--- src/rtl/corner_collect_pkg.sv ---
// Shared definitions for the FAST corner collector: default field widths and FSM states.
package corner_collect_pkg;

  localparam int unsigned WDef  = 8;
  localparam int unsigned XWDef = 11;
  localparam int unsigned YWDef = 10;

  typedef enum logic [1:0] {
    StIdle   = 2'd0,
    StActive = 2'd1,
    StDone   = 2'd2
  } state_e;

endpackage

--- src/rtl/corner_fifo.sv ---
// Synchronous first-word-fall-through FIFO; head is visible one cycle after its push.
module corner_fifo #(
  parameter int unsigned WIDTH = 29,
  parameter int unsigned DEPTH = 64
) (
  input  logic             clk_i,
  input  logic             rst_ni,
  input  logic             push_i,
  input  logic [WIDTH-1:0] data_i,
  output logic             full_o,
  input  logic             pop_i,
  output logic             valid_o,
  output logic [WIDTH-1:0] data_o
);

  localparam int unsigned AW = $clog2(DEPTH);

  logic [AW:0]      wr_q, wr_d, rd_q, rd_d;
  logic [WIDTH-1:0] mem_q [DEPTH];
  logic             empty, full, do_push, do_pop;

  // Extra pointer MSB separates full (MSBs differ) from empty (pointers equal).
  always_comb begin
    empty   = (wr_q == rd_q);
    full    = (wr_q[AW] != rd_q[AW]) && (wr_q[AW-1:0] == rd_q[AW-1:0]);
    do_push = push_i & ~full;
    do_pop  = pop_i & ~empty;
    wr_d    = wr_q;
    rd_d    = rd_q;
    if (do_push) wr_d = wr_q + (AW+1)'(1);
    if (do_pop)  rd_d = rd_q + (AW+1)'(1);
  end

  always_ff @(posedge clk_i or negedge rst_ni) begin
    if (!rst_ni) begin
      wr_q <= '0;
      rd_q <= '0;
    end else begin
      wr_q <= wr_d;
      rd_q <= rd_d;
    end
  end

  always_ff @(posedge clk_i) begin
    if (do_push) mem_q[wr_q[AW-1:0]] <= data_i;
  end

  assign full_o  = full;
  assign valid_o = ~empty;
  assign data_o  = empty ? '0 : mem_q[rd_q[AW-1:0]];

endmodule

--- src/rtl/corner_collect.sv ---
// Frame sequencer and corner collector behind the FAST mask: tracks coordinates aligned
// to mask results, rejects border corners and queues {score,y,x} words for a consumer.
module corner_collect
  import corner_collect_pkg::*;
#(
  parameter int unsigned W      = WDef,
  parameter int unsigned XW     = XWDef,
  parameter int unsigned YW     = YWDef,
  parameter int unsigned IMG_W  = 752,
  parameter int unsigned IMG_H  = 480,
  parameter int unsigned BORDER = 3,
  parameter int unsigned LAT    = 7,
  parameter int unsigned DEPTH  = 64,
  parameter int unsigned MAXC   = 1023,
  localparam int unsigned CW    = $clog2(MAXC + 1),
  localparam int unsigned DW    = W + YW + XW
) (
  input  logic          c,
  input  logic          rst_n,
  input  logic          sof,
  input  logic          dv,
  input  logic [7:0]    t_cfg,
  output logic [7:0]    t,
  input  logic          q,
  input  logic [W-1:0]  score,
  output logic          cq_valid,
  input  logic          cq_ready,
  output logic [DW-1:0] cq_data,
  output logic [CW-1:0] corner_count,
  output logic          overflow,
  output logic          frame_done
);

  state_e          state_q, state_d;
  logic [LAT-1:0]  dv_pipe_q, dv_pipe_d;
  logic            dva, dva_prev_q;
  logic [XW-1:0]   x_q, x_d;
  logic [YW-1:0]   y_q, y_d;
  logic [7:0]      t_q, t_d;
  logic [CW-1:0]   cnt_q, cnt_d;
  logic            ovf_q, ovf_d;
  logic            in_x, in_y, accept, push, fifo_full;

  // Delay dv by LAT so it lines up with the mask's q/score for the same pixel.
  always_comb begin
    dv_pipe_d    = dv_pipe_q << 1;
    dv_pipe_d[0] = dv;
  end
  assign dva = dv_pipe_q[LAT-1];

  always_comb begin
    in_x   = (32'(x_q) >= BORDER) && (32'(x_q) < IMG_W - BORDER);
    in_y   = (32'(y_q) >= BORDER) && (32'(y_q) < IMG_H - BORDER);
    accept = q & dva & ~sof & (state_q == StActive) & in_x & in_y;
    push   = accept & ~fifo_full & (32'(cnt_q) != MAXC);
  end

  always_comb begin
    state_d = state_q;
    x_d     = x_q;
    y_d     = y_q;
    t_d     = t_q;
    cnt_d   = cnt_q;
    ovf_d   = ovf_q;

    if (dva) begin
      x_d = x_q + XW'(1);
    end else if (dva_prev_q) begin
      x_d = '0;
      y_d = y_q + YW'(1);
    end

    if (push)            cnt_d = cnt_q + CW'(1);
    if (accept && !push) ovf_d = 1'b1;

    case (state_q)
      StIdle:   state_d = StIdle;
      StActive: if (32'(y_q) == IMG_H) state_d = StDone;
      StDone:   state_d = StIdle;
      default:  state_d = StIdle;
    endcase

    // A new frame restarts everything except the queued corners.
    if (sof) begin
      t_d     = t_cfg;
      x_d     = '0;
      y_d     = '0;
      cnt_d   = '0;
      ovf_d   = 1'b0;
      state_d = StActive;
    end
  end

  always_ff @(posedge c or negedge rst_n) begin
    if (!rst_n) begin
      state_q    <= StIdle;
      dv_pipe_q  <= '0;
      dva_prev_q <= 1'b0;
      x_q        <= '0;
      y_q        <= '0;
      t_q        <= '0;
      cnt_q      <= '0;
      ovf_q      <= 1'b0;
    end else begin
      state_q    <= state_d;
      dv_pipe_q  <= dv_pipe_d;
      dva_prev_q <= dva;
      x_q        <= x_d;
      y_q        <= y_d;
      t_q        <= t_d;
      cnt_q      <= cnt_d;
      ovf_q      <= ovf_d;
    end
  end

  corner_fifo #(
    .WIDTH(DW),
    .DEPTH(DEPTH)
  ) u_fifo (
    .clk_i  (c),
    .rst_ni (rst_n),
    .push_i (push),
    .data_i ({score, y_q, x_q}),
    .full_o (fifo_full),
    .pop_i  (cq_ready),
    .valid_o(cq_valid),
    .data_o (cq_data)
  );

  assign t            = t_q;
  assign corner_count = cnt_q;
  assign overflow     = ovf_q;
  assign frame_done   = (state_q == StDone);

endmodule

--- config.mk ---
export PLATFORM = ihp-sg13g2
export DESIGN_NAME = corner_collect
export DESIGN_NICKNAME = d
export VERILOG_FILES = /design/src/rtl/corner_collect_pkg.sv /design/src/rtl/corner_fifo.sv /design/src/rtl/corner_collect.sv
export SDC_FILE = /design/constraint.sdc
export NUM_CORES = 2
export LEC_CHECK = 0
export ABC_CLOCK_PERIOD_IN_PS = 1820
export BUFFER_PORTS_ARGS = -buffer_cell sg13g2_buf_2
export CAP_MARGIN = 25
export CORE_AREA = 22 22 561 564
export DETAILED_ROUTE_END_ITERATION = 8
export DIE_AREA = 0 0 583 586
export GPL_ROUTABILITY_DRIVEN = 0
export GPL_TIMING_DRIVEN = 1
export PLACE_DENSITY = 0.78
export SYNTH_ARGS = -nofsm -noshare
export SYNTH_HDL_FRONTEND = slang
export SYNTH_SLANG_ARGS = --single-unit
export TNS_END_PERCENT = 50
--- constraint.sdc ---
create_clock -name c -period 1.82 [get_ports c]
set_input_delay 0.273 -clock c [delete_from_list [all_inputs] [get_ports c]]
set_output_delay 0.273 -clock c [all_outputs]
set_load 0.01 [all_outputs]
--- ihp-sg13g2_excerpts/config.mk ---
# From ihp-sg13g2/config.mk (excerpt)
# The design's config.mk overrides what is set with ?=.
export DONT_USE_CELLS += \
sg13g2_lgcp_1 \
sg13g2_sighold \
sg13g2_slgcp_1 \
sg13g2_dfrbp_2
export IO_PLACER_V ?= Metal2
export IO_PLACER_H ?= Metal3
export CORE_MARGIN ?= 17.5
export PLACE_DENSITY ?= 0.65
export MIN_ROUTING_LAYER    ?= Metal2
export MAX_ROUTING_LAYER    ?= Metal5
--- ihp-sg13g2_excerpts/tech.lef ---
# From ihp-sg13g2/lef/sg13g2_tech.lef (excerpt)
LAYER Metal1
  TYPE ROUTING ;
  DIRECTION HORIZONTAL ;
  PITCH 0.42 ;
  WIDTH 0.16 ;
END Metal1
LAYER Metal2
  TYPE ROUTING ;
  DIRECTION VERTICAL ;
  PITCH 0.48 ;
  WIDTH 0.20 ;
END Metal2
LAYER Metal3
  TYPE ROUTING ;
  DIRECTION HORIZONTAL ;
  PITCH 0.42 ;
  WIDTH 0.20 ;
END Metal3
LAYER Metal4
  TYPE ROUTING ;
  DIRECTION VERTICAL ;
  PITCH 0.48 ;
  WIDTH 0.20 ;
END Metal4
LAYER Metal5
  TYPE ROUTING ;
  DIRECTION HORIZONTAL ;
  PITCH 0.42 ;
  WIDTH 0.20 ;
END Metal5
# From ihp-sg13g2/lef/sg13g2_stdcell.lef (excerpt)
SITE CoreSite
  CLASS CORE ;
  SIZE 0.48 BY 3.78 ;
END CoreSite
--- ihp-sg13g2_excerpts/setRC.tcl ---
# From ihp-sg13g2/setRC.tcl (excerpt)
# kohm/um and pF/um, for estimates until the routed wires are extracted.
set_layer_rc -layer Metal2 -resistance 2.53519E-03 -capacitance 1.69121E-04
set_layer_rc -layer Metal3 -resistance 1.54329E-03 -capacitance 1.82832E-04
set_layer_rc -layer Metal4 -resistance 6.31424E-04 -capacitance 1.66454E-04
set_layer_rc -layer Metal5 -resistance 6.84051E-04 -capacitance 8.57431E-05
set_wire_rc -signal -resistance 2.07259E-03 -capacitance 1.73072E-04
set_wire_rc -clock -resistance 2.48603E-03 -capacitance 1.44812E-04
--- ihp-sg13g2_excerpts/cells.lib ---
/* An excerpt, not the whole library; the values are those that the flow read. It holds, for a
   selection of cell families, the type with the most total area after synthesis. Some cells of the
   worst setup path after synthesis are included. Delay tables are given for some arcs of that path,
   cut to the rows and columns near its slews and loads. Of an arc's conditions, only those that set
   its delay on the path are kept. Everything else is left out. */
/* ihp-sg13g2/lib/sg13g2_stdcell_typ_1p20V_25C.lib */
library (sg13g2_stdcell_typ_1p20V_25C) {
  delay_model : table_lookup;
  capacitive_load_unit (1,pf);
  leakage_power_unit : "1pW";
  time_unit : "1ns";
  voltage_unit : "1V";
  nom_temperature : 25;
  nom_voltage : 1.2;
  operating_conditions (sg13g2_stdcell_typ_1p20V_25C) {
    process : 1;
    temperature : 25;
    voltage : 1.2;
  }
  lu_table_template (TIMING_DELAY_7x7ds1) {
    variable_1 : input_net_transition;
    variable_2 : total_output_net_capacitance;
  }
  cell (sg13g2_a221oi_1) {
    area : 14.5152;
    pin (Y) {
      direction : "output";
      function : "!((A1*A2)+(B1*B2)+C1)";
      timing () {
        related_pin : "C1";
        timing_sense : negative_unate;
        timing_type : combinational;
        when : "(!A1 * !A2 * B1 * !B2)";
        cell_rise (TIMING_DELAY_7x7ds1) {
          index_1 ("0.0186, 0.0966");
          index_2 ("0.001, 0.0234");
          values ( \
            "0.0608354, 0.227885", \
            "0.0892334, 0.26018" \
          );
        }
      }
    }
    pin (A1) {
      direction : "input";
      capacitance : 0.00296655;
      rise_capacitance : 0.00294125;
      fall_capacitance : 0.00299185;
    }
    pin (A2) {
      direction : "input";
      capacitance : 0.00300247;
      rise_capacitance : 0.00305076;
      fall_capacitance : 0.00295419;
    }
    pin (B1) {
      direction : "input";
      capacitance : 0.00292453;
      rise_capacitance : 0.00291621;
      fall_capacitance : 0.00293285;
    }
    pin (B2) {
      direction : "input";
      capacitance : 0.00302059;
      rise_capacitance : 0.00308525;
      fall_capacitance : 0.00295594;
    }
    pin (C1) {
      direction : "input";
      capacitance : 0.0028559;
      rise_capacitance : 0.00293337;
      fall_capacitance : 0.00277843;
    }
  }
  cell (sg13g2_buf_16) {
    area : 45.36;
    pin (X) {
      direction : "output";
      function : "A";
      timing () {
        related_pin : "A";
        timing_sense : positive_unate;
        timing_type : combinational;
        cell_rise (TIMING_DELAY_7x7ds1) {
          index_1 ("0.0186, 0.0966");
          index_2 ("0.001, 0.3744, 0.624");
          values ( \
            "0.0559696, 0.129942, 0.174003", \
            "0.09361, 0.168776, 0.212744" \
          );
        }
      }
    }
    pin (A) {
      direction : "input";
      capacitance : 0.0170499;
      rise_capacitance : 0.0173358;
      fall_capacitance : 0.016764;
    }
  }
  cell (sg13g2_buf_8) {
    area : 23.5872;
    cell_leakage_power : 692.69;
    pin (X) {
      direction : "output";
      function : "A";
    }
    pin (A) {
      direction : "input";
      capacitance : 0.00856578;
      rise_capacitance : 0.00870885;
      fall_capacitance : 0.00842272;
    }
  }
  cell (sg13g2_dfrbpq_1) {
    area : 48.9888;
    cell_leakage_power : 510.516;
    pin (Q) {
      direction : "output";
      function : "IQ";
    }
    pin (CLK) {
      direction : "input";
      capacitance : 0.00276968;
      rise_capacitance : 0.00296935;
      fall_capacitance : 0.00253673;
    }
    pin (D) {
      direction : "input";
      capacitance : 0.00141962;
      rise_capacitance : 0.00140953;
      fall_capacitance : 0.00142972;
    }
    pin (RESET_B) {
      direction : "input";
      capacitance : 0.00508666;
      rise_capacitance : 0.00509659;
      fall_capacitance : 0.00507838;
    }
    ff (IQ,IQN) {
      clear : "RESET_B'";
      clocked_on : "CLK";
      next_state : "D";
    }
  }
  cell (sg13g2_inv_1) {
    area : 5.4432;
    pin (Y) {
      direction : "output";
      function : "!(A)";
      timing () {
        related_pin : "A";
        timing_sense : negative_unate;
        timing_type : combinational;
        cell_rise (TIMING_DELAY_7x7ds1) {
          index_1 ("0.0186, 0.0966");
          index_2 ("0.001, 0.0234, 0.039");
          values ( \
            "0.0205647, 0.0848969, 0.128137", \
            "0.0398334, 0.127379, 0.172342" \
          );
        }
      }
    }
    pin (A) {
      direction : "input";
      capacitance : 0.00286745;
      rise_capacitance : 0.0029192;
      fall_capacitance : 0.00281571;
    }
  }
  cell (sg13g2_mux2_1) {
    area : 18.144;
    cell_leakage_power : 246.339;
    pin (X) {
      direction : "output";
      function : "(!S*A0)+(S*A1)";
    }
    pin (A0) {
      direction : "input";
      capacitance : 0.00278055;
      rise_capacitance : 0.00282301;
      fall_capacitance : 0.00273808;
    }
    pin (A1) {
      direction : "input";
      capacitance : 0.00288461;
      rise_capacitance : 0.0029269;
      fall_capacitance : 0.00284232;
    }
    pin (S) {
      direction : "input";
      capacitance : 0.00505031;
      rise_capacitance : 0.00509659;
      fall_capacitance : 0.00500403;
    }
  }
  cell (sg13g2_nand3_1) {
    area : 9.072;
    pin (Y) {
      direction : "output";
      function : "!(A*B*C)";
      timing () {
        related_pin : "A";
        timing_sense : negative_unate;
        timing_type : combinational;
        cell_fall (TIMING_DELAY_7x7ds1) {
          index_1 ("0.0186, 0.0966, 0.174");
          index_2 ("0.001, 0.0234");
          values ( \
            "0.0439296, 0.180243", \
            "0.0694206, 0.217081", \
            "0.0856332, 0.252329" \
          );
        }
      }
    }
    pin (A) {
      direction : "input";
      capacitance : 0.00287977;
      rise_capacitance : 0.00291574;
      fall_capacitance : 0.0028438;
    }
    pin (B) {
      direction : "input";
      capacitance : 0.00300949;
      rise_capacitance : 0.00311491;
      fall_capacitance : 0.00290407;
    }
    pin (C) {
      direction : "input";
      capacitance : 0.00297917;
      rise_capacitance : 0.00310025;
      fall_capacitance : 0.00285809;
    }
  }
  cell (sg13g2_nor3_2) {
    area : 16.3296;
    pin (Y) {
      direction : "output";
      function : "!(A+B+C)";
      timing () {
        related_pin : "A";
        timing_sense : negative_unate;
        timing_type : combinational;
        cell_rise (TIMING_DELAY_7x7ds1) {
          index_1 ("0.0186, 0.0966, 0.174");
          index_2 ("0.001, 0.0468");
          values ( \
            "0.0698204, 0.274513", \
            "0.0948904, 0.301871", \
            "0.109775, 0.323608" \
          );
        }
      }
    }
    pin (A) {
      direction : "input";
      capacitance : 0.00575969;
      rise_capacitance : 0.00569391;
      fall_capacitance : 0.00582547;
    }
    pin (B) {
      direction : "input";
      capacitance : 0.0057518;
      rise_capacitance : 0.00575015;
      fall_capacitance : 0.00575344;
    }
    pin (C) {
      direction : "input";
      capacitance : 0.00557185;
      rise_capacitance : 0.00574315;
      fall_capacitance : 0.00540054;
    }
  }
}
* After elaboration in Yosys (flattened, before gate mapping) *
Memories as Yosys holds them, arrays and structs flattened.
Cells that the tools add are included.

word-level totals
  flip-flop bits (word level) = 64
  RAM bits = 1,856
  input bits = 22
  output and inout bits = 50
  logic and storage cells = 67
  memories = 1

memory list
  name          words  width  rd ports  clocked after memory_dff  wr ports  RTL line           source
  u_fifo.mem_q  64     29     1         0                         1         corner_fifo.sv:19  logic [WIDTH-1:0] mem_q [DEPTH];

operators by class
  $add $sub $neg = 5
  $lt $le $gt $ge = 4
  equality and inequality tests = 9
  multiplexer cells = 16
  bitwise logic cells = 12
  reduce and logical (&&, ||, !) cells = 10

operators by type and width
  cell                                                                                   number
  10-bit two-way mux                                                                     5
  11-bit two-way mux                                                                     3
  29-bit two-way mux                                                                     1
  10-bit by 1-bit adder with 10-bit output (second input constant)                       2
  7-bit by 1-bit adder with 7-bit output (second input constant)                         2
  11-bit by 1-bit adder with 11-bit output (second input constant)                       1
  11-bit by 2-bit greater-or-equal comparator with 1-bit output (second input constant)  1
  11-bit by 10-bit < comparator with 1-bit output (second input constant)                1
  10-bit by 9-bit == test with 1-bit output (second input constant)                      1
  10-bit by 2-bit greater-or-equal comparator with 1-bit output (second input constant)  1
  10-bit by 9-bit < comparator with 1-bit output (second input constant)                 1
  10-bit != test (second input constant)                                                 1
  1-bit AND                                                                              9
  7-bit == test                                                                          1
  6-bit == test                                                                          1
  2-bit two-way mux                                                                      3
  2-bit nonzero test                                                                     3
  1-bit logical AND                                                                      4
  1-bit two-way mux                                                                      4
  3-bit by 2-bit != test with 1-bit output (second input constant)                       1
  1-bit inverter                                                                         3
  3-bit nonzero test                                                                     1
  2-bit by 1-bit == test with 1-bit output (second input constant)                       1
  2-bit == test (second input constant)                                                  1
  other kinds (4)                                                                        4

* Depth between registers and ports, before layout *
  word-level depth = 11
  mapped depth = 14
  mapped depth without buffers = 7

* Cells and area by module *
From an unflattened synthesis, not the netlist that was laid out.

unflattened totals
  cell total of the unflattened synthesis = 5,969
  area, all modules = 166,047.9 um2

by module, submodules not included
  module          times used  cells an instance  area each (um2)  sequential area each (um2)
  corner_fifo     1           5,727              161,615.4        91,609.1
  corner_collect  1           242                4,432.5          2,449.4

* Worst setup path after synthesis *
Ideal clock, no wire load.

  path kind = in2reg
  start = input sof
  end = memory u_fifo.mem_q[18][19]
  arrival time = 1.620 ns
  required time = 1.698 ns
  path slack = 0.078 ns
  stages on the path = 14
  cell sequence = buf_8 > inv_1 > and2_1 > nand4_1 > a221oi_1 > buf_2 > nand3_1 > buf_8 > buf_16 > buf_16 > nor3_2 > buf_8 > buf_16 > mux2_1

on the way
  longest elaborated chain between the ends = 10

RTL lines
  item                                     RTL line              source
  start, declared                          corner_collect.sv:20  input logic sof,
  1-bit inverter                           corner_collect.sv:54  accept = q & dva & ~sof & (state_q == StActive) & in_x & in_y;
  1-bit AND (4 in a row)                   corner_collect.sv:54
  1-bit AND (2 in a row)                   corner_collect.sv:55  push = accept & ~fifo_full & (32'(cnt_q) != MAXC);
  1-bit AND                                corner_fifo.sv:26     do_push = push_i & ~full;
  1-bit two-way mux                        corner_fifo.sv:45     if (do_push) mem_q[wr_q[AW-1:0]] <= data_i;
  1-bit two-way mux (not written as such)  corner_fifo.sv:45
  end, declared                            corner_fifo.sv:19

No other way between the ends.

* Worst setup path in the final report *
  start = register u_fifo.rd_q[2]
  end = output cq_data[3]

on the way
  longest elaborated chain between the ends = 2

RTL lines
  item                                                        RTL line              source
  start, declared                                             corner_fifo.sv:18     logic [AW:0] wr_q, wr_d, rd_q, rd_d;
  start signal, assigned                                      corner_fifo.sv:40     rd_q <= rd_d;
  memory 64 x 29 bit / 7-bit == test (equally long branches)  --
  29-bit two-way mux (*)                                      corner_fifo.sv:50     assign data_o = empty ? '0 : mem_q[rd_q[AW-1:0]];
  end, declared                                               corner_collect.sv:28  output logic [DW-1:0] cq_data,

Mark *: on every way between the ends. The rest lies on a longest branch, timed or not.

* The excerpt's cells in the synthesized netlist *
cells by type
  cell              number  area (um2)
  dfrbpq_1          1,920   94,058.5
  mux2_1            1,745   31,661.3
  buf_8             106     2,500.2
  buf_16            34      1,542.2
  nor3_2            63      1,028.8
  a221oi_1          26      377.4
  nand3_1           31      281.2
  inv_1             26      141.5
  other types (28)  1,741   30,342.6
  all cells         5,692   161,933.8

* Slew, load and delay along the worst setup path after synthesis *
Ideal clock, no wire load.

start of the path
  path kind = in2reg
  arrival at the input port = 0.2730 ns

arcs
  cell      pins   edges       slew at the input (ns)  load (pF)  cell delay (ns)  output arrival (ns)
  buf_8     A->X   fall->fall  0.0000                  0.0277     0.0635           0.3365
  inv_1     A->Y   fall->rise  0.0253                  0.0084     0.0443           0.3808
  and2_1    A->X   rise->rise  0.0432                  0.0056     0.0908           0.4716
  nand4_1   B->Y   rise->fall  0.0375                  0.0028     0.0918           0.5633
  a221oi_1  C1->Y  fall->rise  0.0725                  0.0027     0.0931           0.6564
  buf_2     A->X   rise->rise  0.1041                  0.0117     0.1125           0.7689
  nand3_1   A->Y   rise->fall  0.0390                  0.0084     0.0968           0.8657
  buf_8     A->X   fall->fall  0.0953                  0.0420     0.1143           0.9800
  buf_16    A->X   fall->fall  0.0335                  0.0911     0.0863           1.0662
  buf_16    A->X   fall->fall  0.0332                  0.0582     0.0803           1.1465
  nor3_2    A->Y   fall->rise  0.0272                  0.0126     0.1244           1.2709
  buf_8     A->X   rise->rise  0.1211                  0.0632     0.1264           1.3973
  buf_16    A->X   rise->rise  0.0482                  0.0468     0.0794           1.4767
  mux2_1    S->X   rise->fall  0.0269                  0.0014     0.1434           1.6201

end of the path
  arrival time = 1.6201 ns
  required time = 1.6977 ns
  path slack = 0.0776 ns

==> run metrics <==
Final Util 0.723; router iterations before antenna repair 5; Final setup viols 1,070; PortBufs 71; GRT overflow 0; Worst Skew 0.0128 ns; Clock Path Buffers 4; kind of critical path reg -> out; RSZ-0062 raised after global routing true; Pwr per Cell Area 597 nW/um2; first-pass GRT wire length 487,000 um; Clock Tree Root buf_16; worst slew pin tran 0.395 ns; H-tree level count 6; Clock Latency Late Sink 0.45 ns; Simple-Gate Fraction of Synth Area 0.0330; Final WS setup -0.619 ns; CORE AREA 291,000 um2; Metal3 Wirelength 145,000 um; Hold Violations, Final 0; Detailed Place HPWL 241,000 um; footprint of the multi-input gates 59,600 um2; Critical Path Source Type flop; multiplexer share of the synthesized area 0.312; Well Taps 0; outcome finished, violations left; Metal4 WL 11,600 um; warnings from Yosys 1; Tmin final 2.44 ns; WP data arrival 2.17 ns; crit-path max cell delay 0.24 ns; IO Pins 72; post-synthesis sequential area ratio 0.581; initial antenna violation count 0; CTS tree done; crit path to cq_data[3]; headroom to the max-slew limit 0.843; via count 55,423; FF+latch area 94,100 um2; fmax 410 MHz; R2R Setup Slk -0.10 ns; Leak Pwr 7210 nW; FILL cells 10,227; max-fanout violation count 1; die area 342,000 um2; syn_area_per_cell 28.4 um2; area grow syn2layout 30.0%; Cells after Synth 5,692; die width 583 um; Compound-Gate Fraction of Synth Area 0.0178; DR iter-0 viols 3,002; clock sink count 1,920; hold crit path type in -> reg; # DRC 0; Setup crit end kind primary output; CP most frequent cell buf_8; worst path required time 1.55 ns; combinational family with the most area after synthesis multiplexers; post-synth top area cell dfrbpq_1; dpl cells 8,258; fin. max-slew vios 0; synth top area cells dfrbpq_1 58%, mux2_1 20%, mux4_1 12%, buf_8 1.5%, buf_1 1.3%; post-synthesis register bit count 1,920; worst-path fanout max 8; Clock Pin Slew Worst Setup and Hold Paths 0.02 ns; Synth top area share 0.581; Worst setup startpoint u_fifo.rd_q[2]$_DFFE_PN0P_; worst vdd ir 46.0 mV; share of cells above drive strength 1 0.157; end of the worst register-to-register path u_fifo.mem_q[48][2]$_DFFE_PP_; via-per-instance ratio 6.31; WL/cell 38.8 um; slowest library cell on the worst path mux4_1; Placement Rows 143; TritonCTS Buffers 321; Netlist cell types 36; Finished Layout Cells 8,782; period utilization 1.34; largest net degree at the start of global routing 17; DRT Metal2 WL 185,000 um; Initial Util 0.556; R2R depth 14; Die Span Y 586 um; GR Util All Layers 0.123; Layout Nets 8,785; failing checks fanout limit, setup timing; XOR/XNOR share of the synthesized area 0.00350; worst reg2reg path startpoint u_fifo.rd_q[2]$_DFFE_PN0P_; final WL 341,000 um; DRT antenna net count 0; vias in the first global route 59,023; Mapped Area 162,000 um2; crit-path cells buf_8, buf_8, buf_8, buf_8, buf_2, mux4_1, mux4_1, a22oi_1, nand2_2, buf_8; Max-Cap Viols 0
==> timing repair <==
action,in CTS,in global routing
cloned,0,0
endpoints found under the setup margin,1691,1852
hold endpoints to repair,28,0
pin swaps,110,70
setup buffers,109,69
hold buffers,17,0
resized for setup,374,203
==> placed cells by master, fill, tap and decap left out, types with 4 or more instances in the layout <==
cell type,count
a21o_1,4
antennanp,5
a22oi_1,86
dlygate4sd3_1,17
nand3_1,31
buf_16,587
and3_1,5
inv_1,24
mux2_1,1744
nand2_2,15
or2_1,8
buf_8,381
nor2_2,4
xnor2_1,25
nor3_1,24
nor4_1,5
o21ai_1,115
nor2b_1,143
a21oi_2,13
nor3_2,70
xor2_1,14
a221oi_1,26
nand2b_1,96
and2_1,10
nor2b_2,6
tiehi,1856
a21oi_1,39
dfrbpq_2,6
mux4_1,497
nand2_1,53
dfrbpq_1,1914
buf_4,67
or3_1,6
buf_2,217
buf_1,591
nor2_1,51
nand4_1,10
==> Yosys cell counts <==
cell and number:
nand3_1 31, and3_1 6, nand2b_1 97, a21oi_1 52
a221oi_1 26, and2_1 11, o21ai_1 115, nor2_2 1
and4_1 3, nand4_1 10, mux2_1 1745, tiehi 1
or2_1 8, dfrbpq_1 1920, nor3_1 31, nand3b_1 2
buf_2 128, nor2_1 54, nor3_2 63, mux4_1 497
and3_2 1, nor4_1 6, nand2_1 68, nor4_2 1
nor2b_1 149, or4_1 1, xnor2_1 25, or3_1 7
a21o_1 5, a22oi_1 86, xor2_1 14, buf_4 68
buf_1 294, inv_1 26, buf_8 106, buf_16 34
==> flip-flops by register name, summed over array words and instances (netlist names) <==
name / cells
u_fifo.mem_q: 1856
x_q: 11
corner_count: 10
y_q: 10
t: 8
dv_pipe_q: 7
u_fifo.rd_q: 7
u_fifo.wr_q: 7
state_q: 2
dva_prev_q: 1
overflow: 1
==> where the power goes <==
group	switching (mW)	internal [mW]
registers	0.0586	57.3
logic	10.7	17.5
clock network	13.2	26.9
total	23.9	102
==> layer usage <==
metal / GRT usage / share of wire
Metal2: 0.303 / 0.54
Metal3: 0.195 / 0.42
Metal4: 0.00354 / 0.034
Metal5: 0 / 0.00046
==> cells by family (layout without fill, tap and decap cells) <==
logic type / count (synthesis) / in the layout
buffers and inverters: 656 / 1886
AOI/OAI and AO/OA: 284 / 284
muxes: 2242 / 2242
other: 1 / 1861
xor gates and xnor gates: 39 / 39
and+or+nand+nor: 550 / 550
DFF: 1920 / 1920
==> per-stage QoR <==
stage               setup WS [ns]  cell area (um2)  hold WS (ns)  TNS [ns]  power [mW]
global placement           -0.312           187000         0.187    -81.82        84.1
global route               -0.813           210000        0.0548   -214.87         128
CTS                        -0.684           208000        0.0203    -54.82         125
detailed placement         -0.403           187000         0.186   -188.81        84.3
finish                     -0.619           210000         0.147    -47.55         126
floorplan                  0.0776           175000         0.184         0        75.4
==> critical path: cells and delay by family (launching register included) <==
family / cells / cell delay (ns)
buffers and inverters: 6 / 0.60
muxes: 2 / 0.47
DFF: 1 / 0.20
and+or+nand+nor: 1 / 0.21
AOI/OAI and AO/OA: 1 / 0.24
==> cell type report <==
type,instances,share of cell area
tie cells,1856,0.0640
inverters,26,0.000690
multi-input cells,3115,0.283
repair buffers,1523,0.132
diodes,5,0.000129
flip-flops and latches,1920,0.447
clock buffers,337,0.0726
==> worst min path at each step <==
stage	start	to	slack (ns)	cells past startpoint
after floorplan	dv_pipe_q[0]$_DFF_PN0_	dv_pipe_q[1]$_DFF_PN0_	0.18	0
final	sof	corner_count[0]$_DFFE_PN0P_	0.15	5
after global placement	dv_pipe_q[1]$_DFF_PN0_	dv_pipe_q[2]$_DFF_PN0_	0.19	0
after detailed placement	dv_pipe_q[1]$_DFF_PN0_	dv_pipe_q[2]$_DFF_PN0_	0.19	0
after CTS	sof	corner_count[0]$_DFFE_PN0P_	0.02	5
after global routing	sof	corner_count[0]$_DFFE_PN0P_	0.05	5
(Power assumes the default switching activity.)
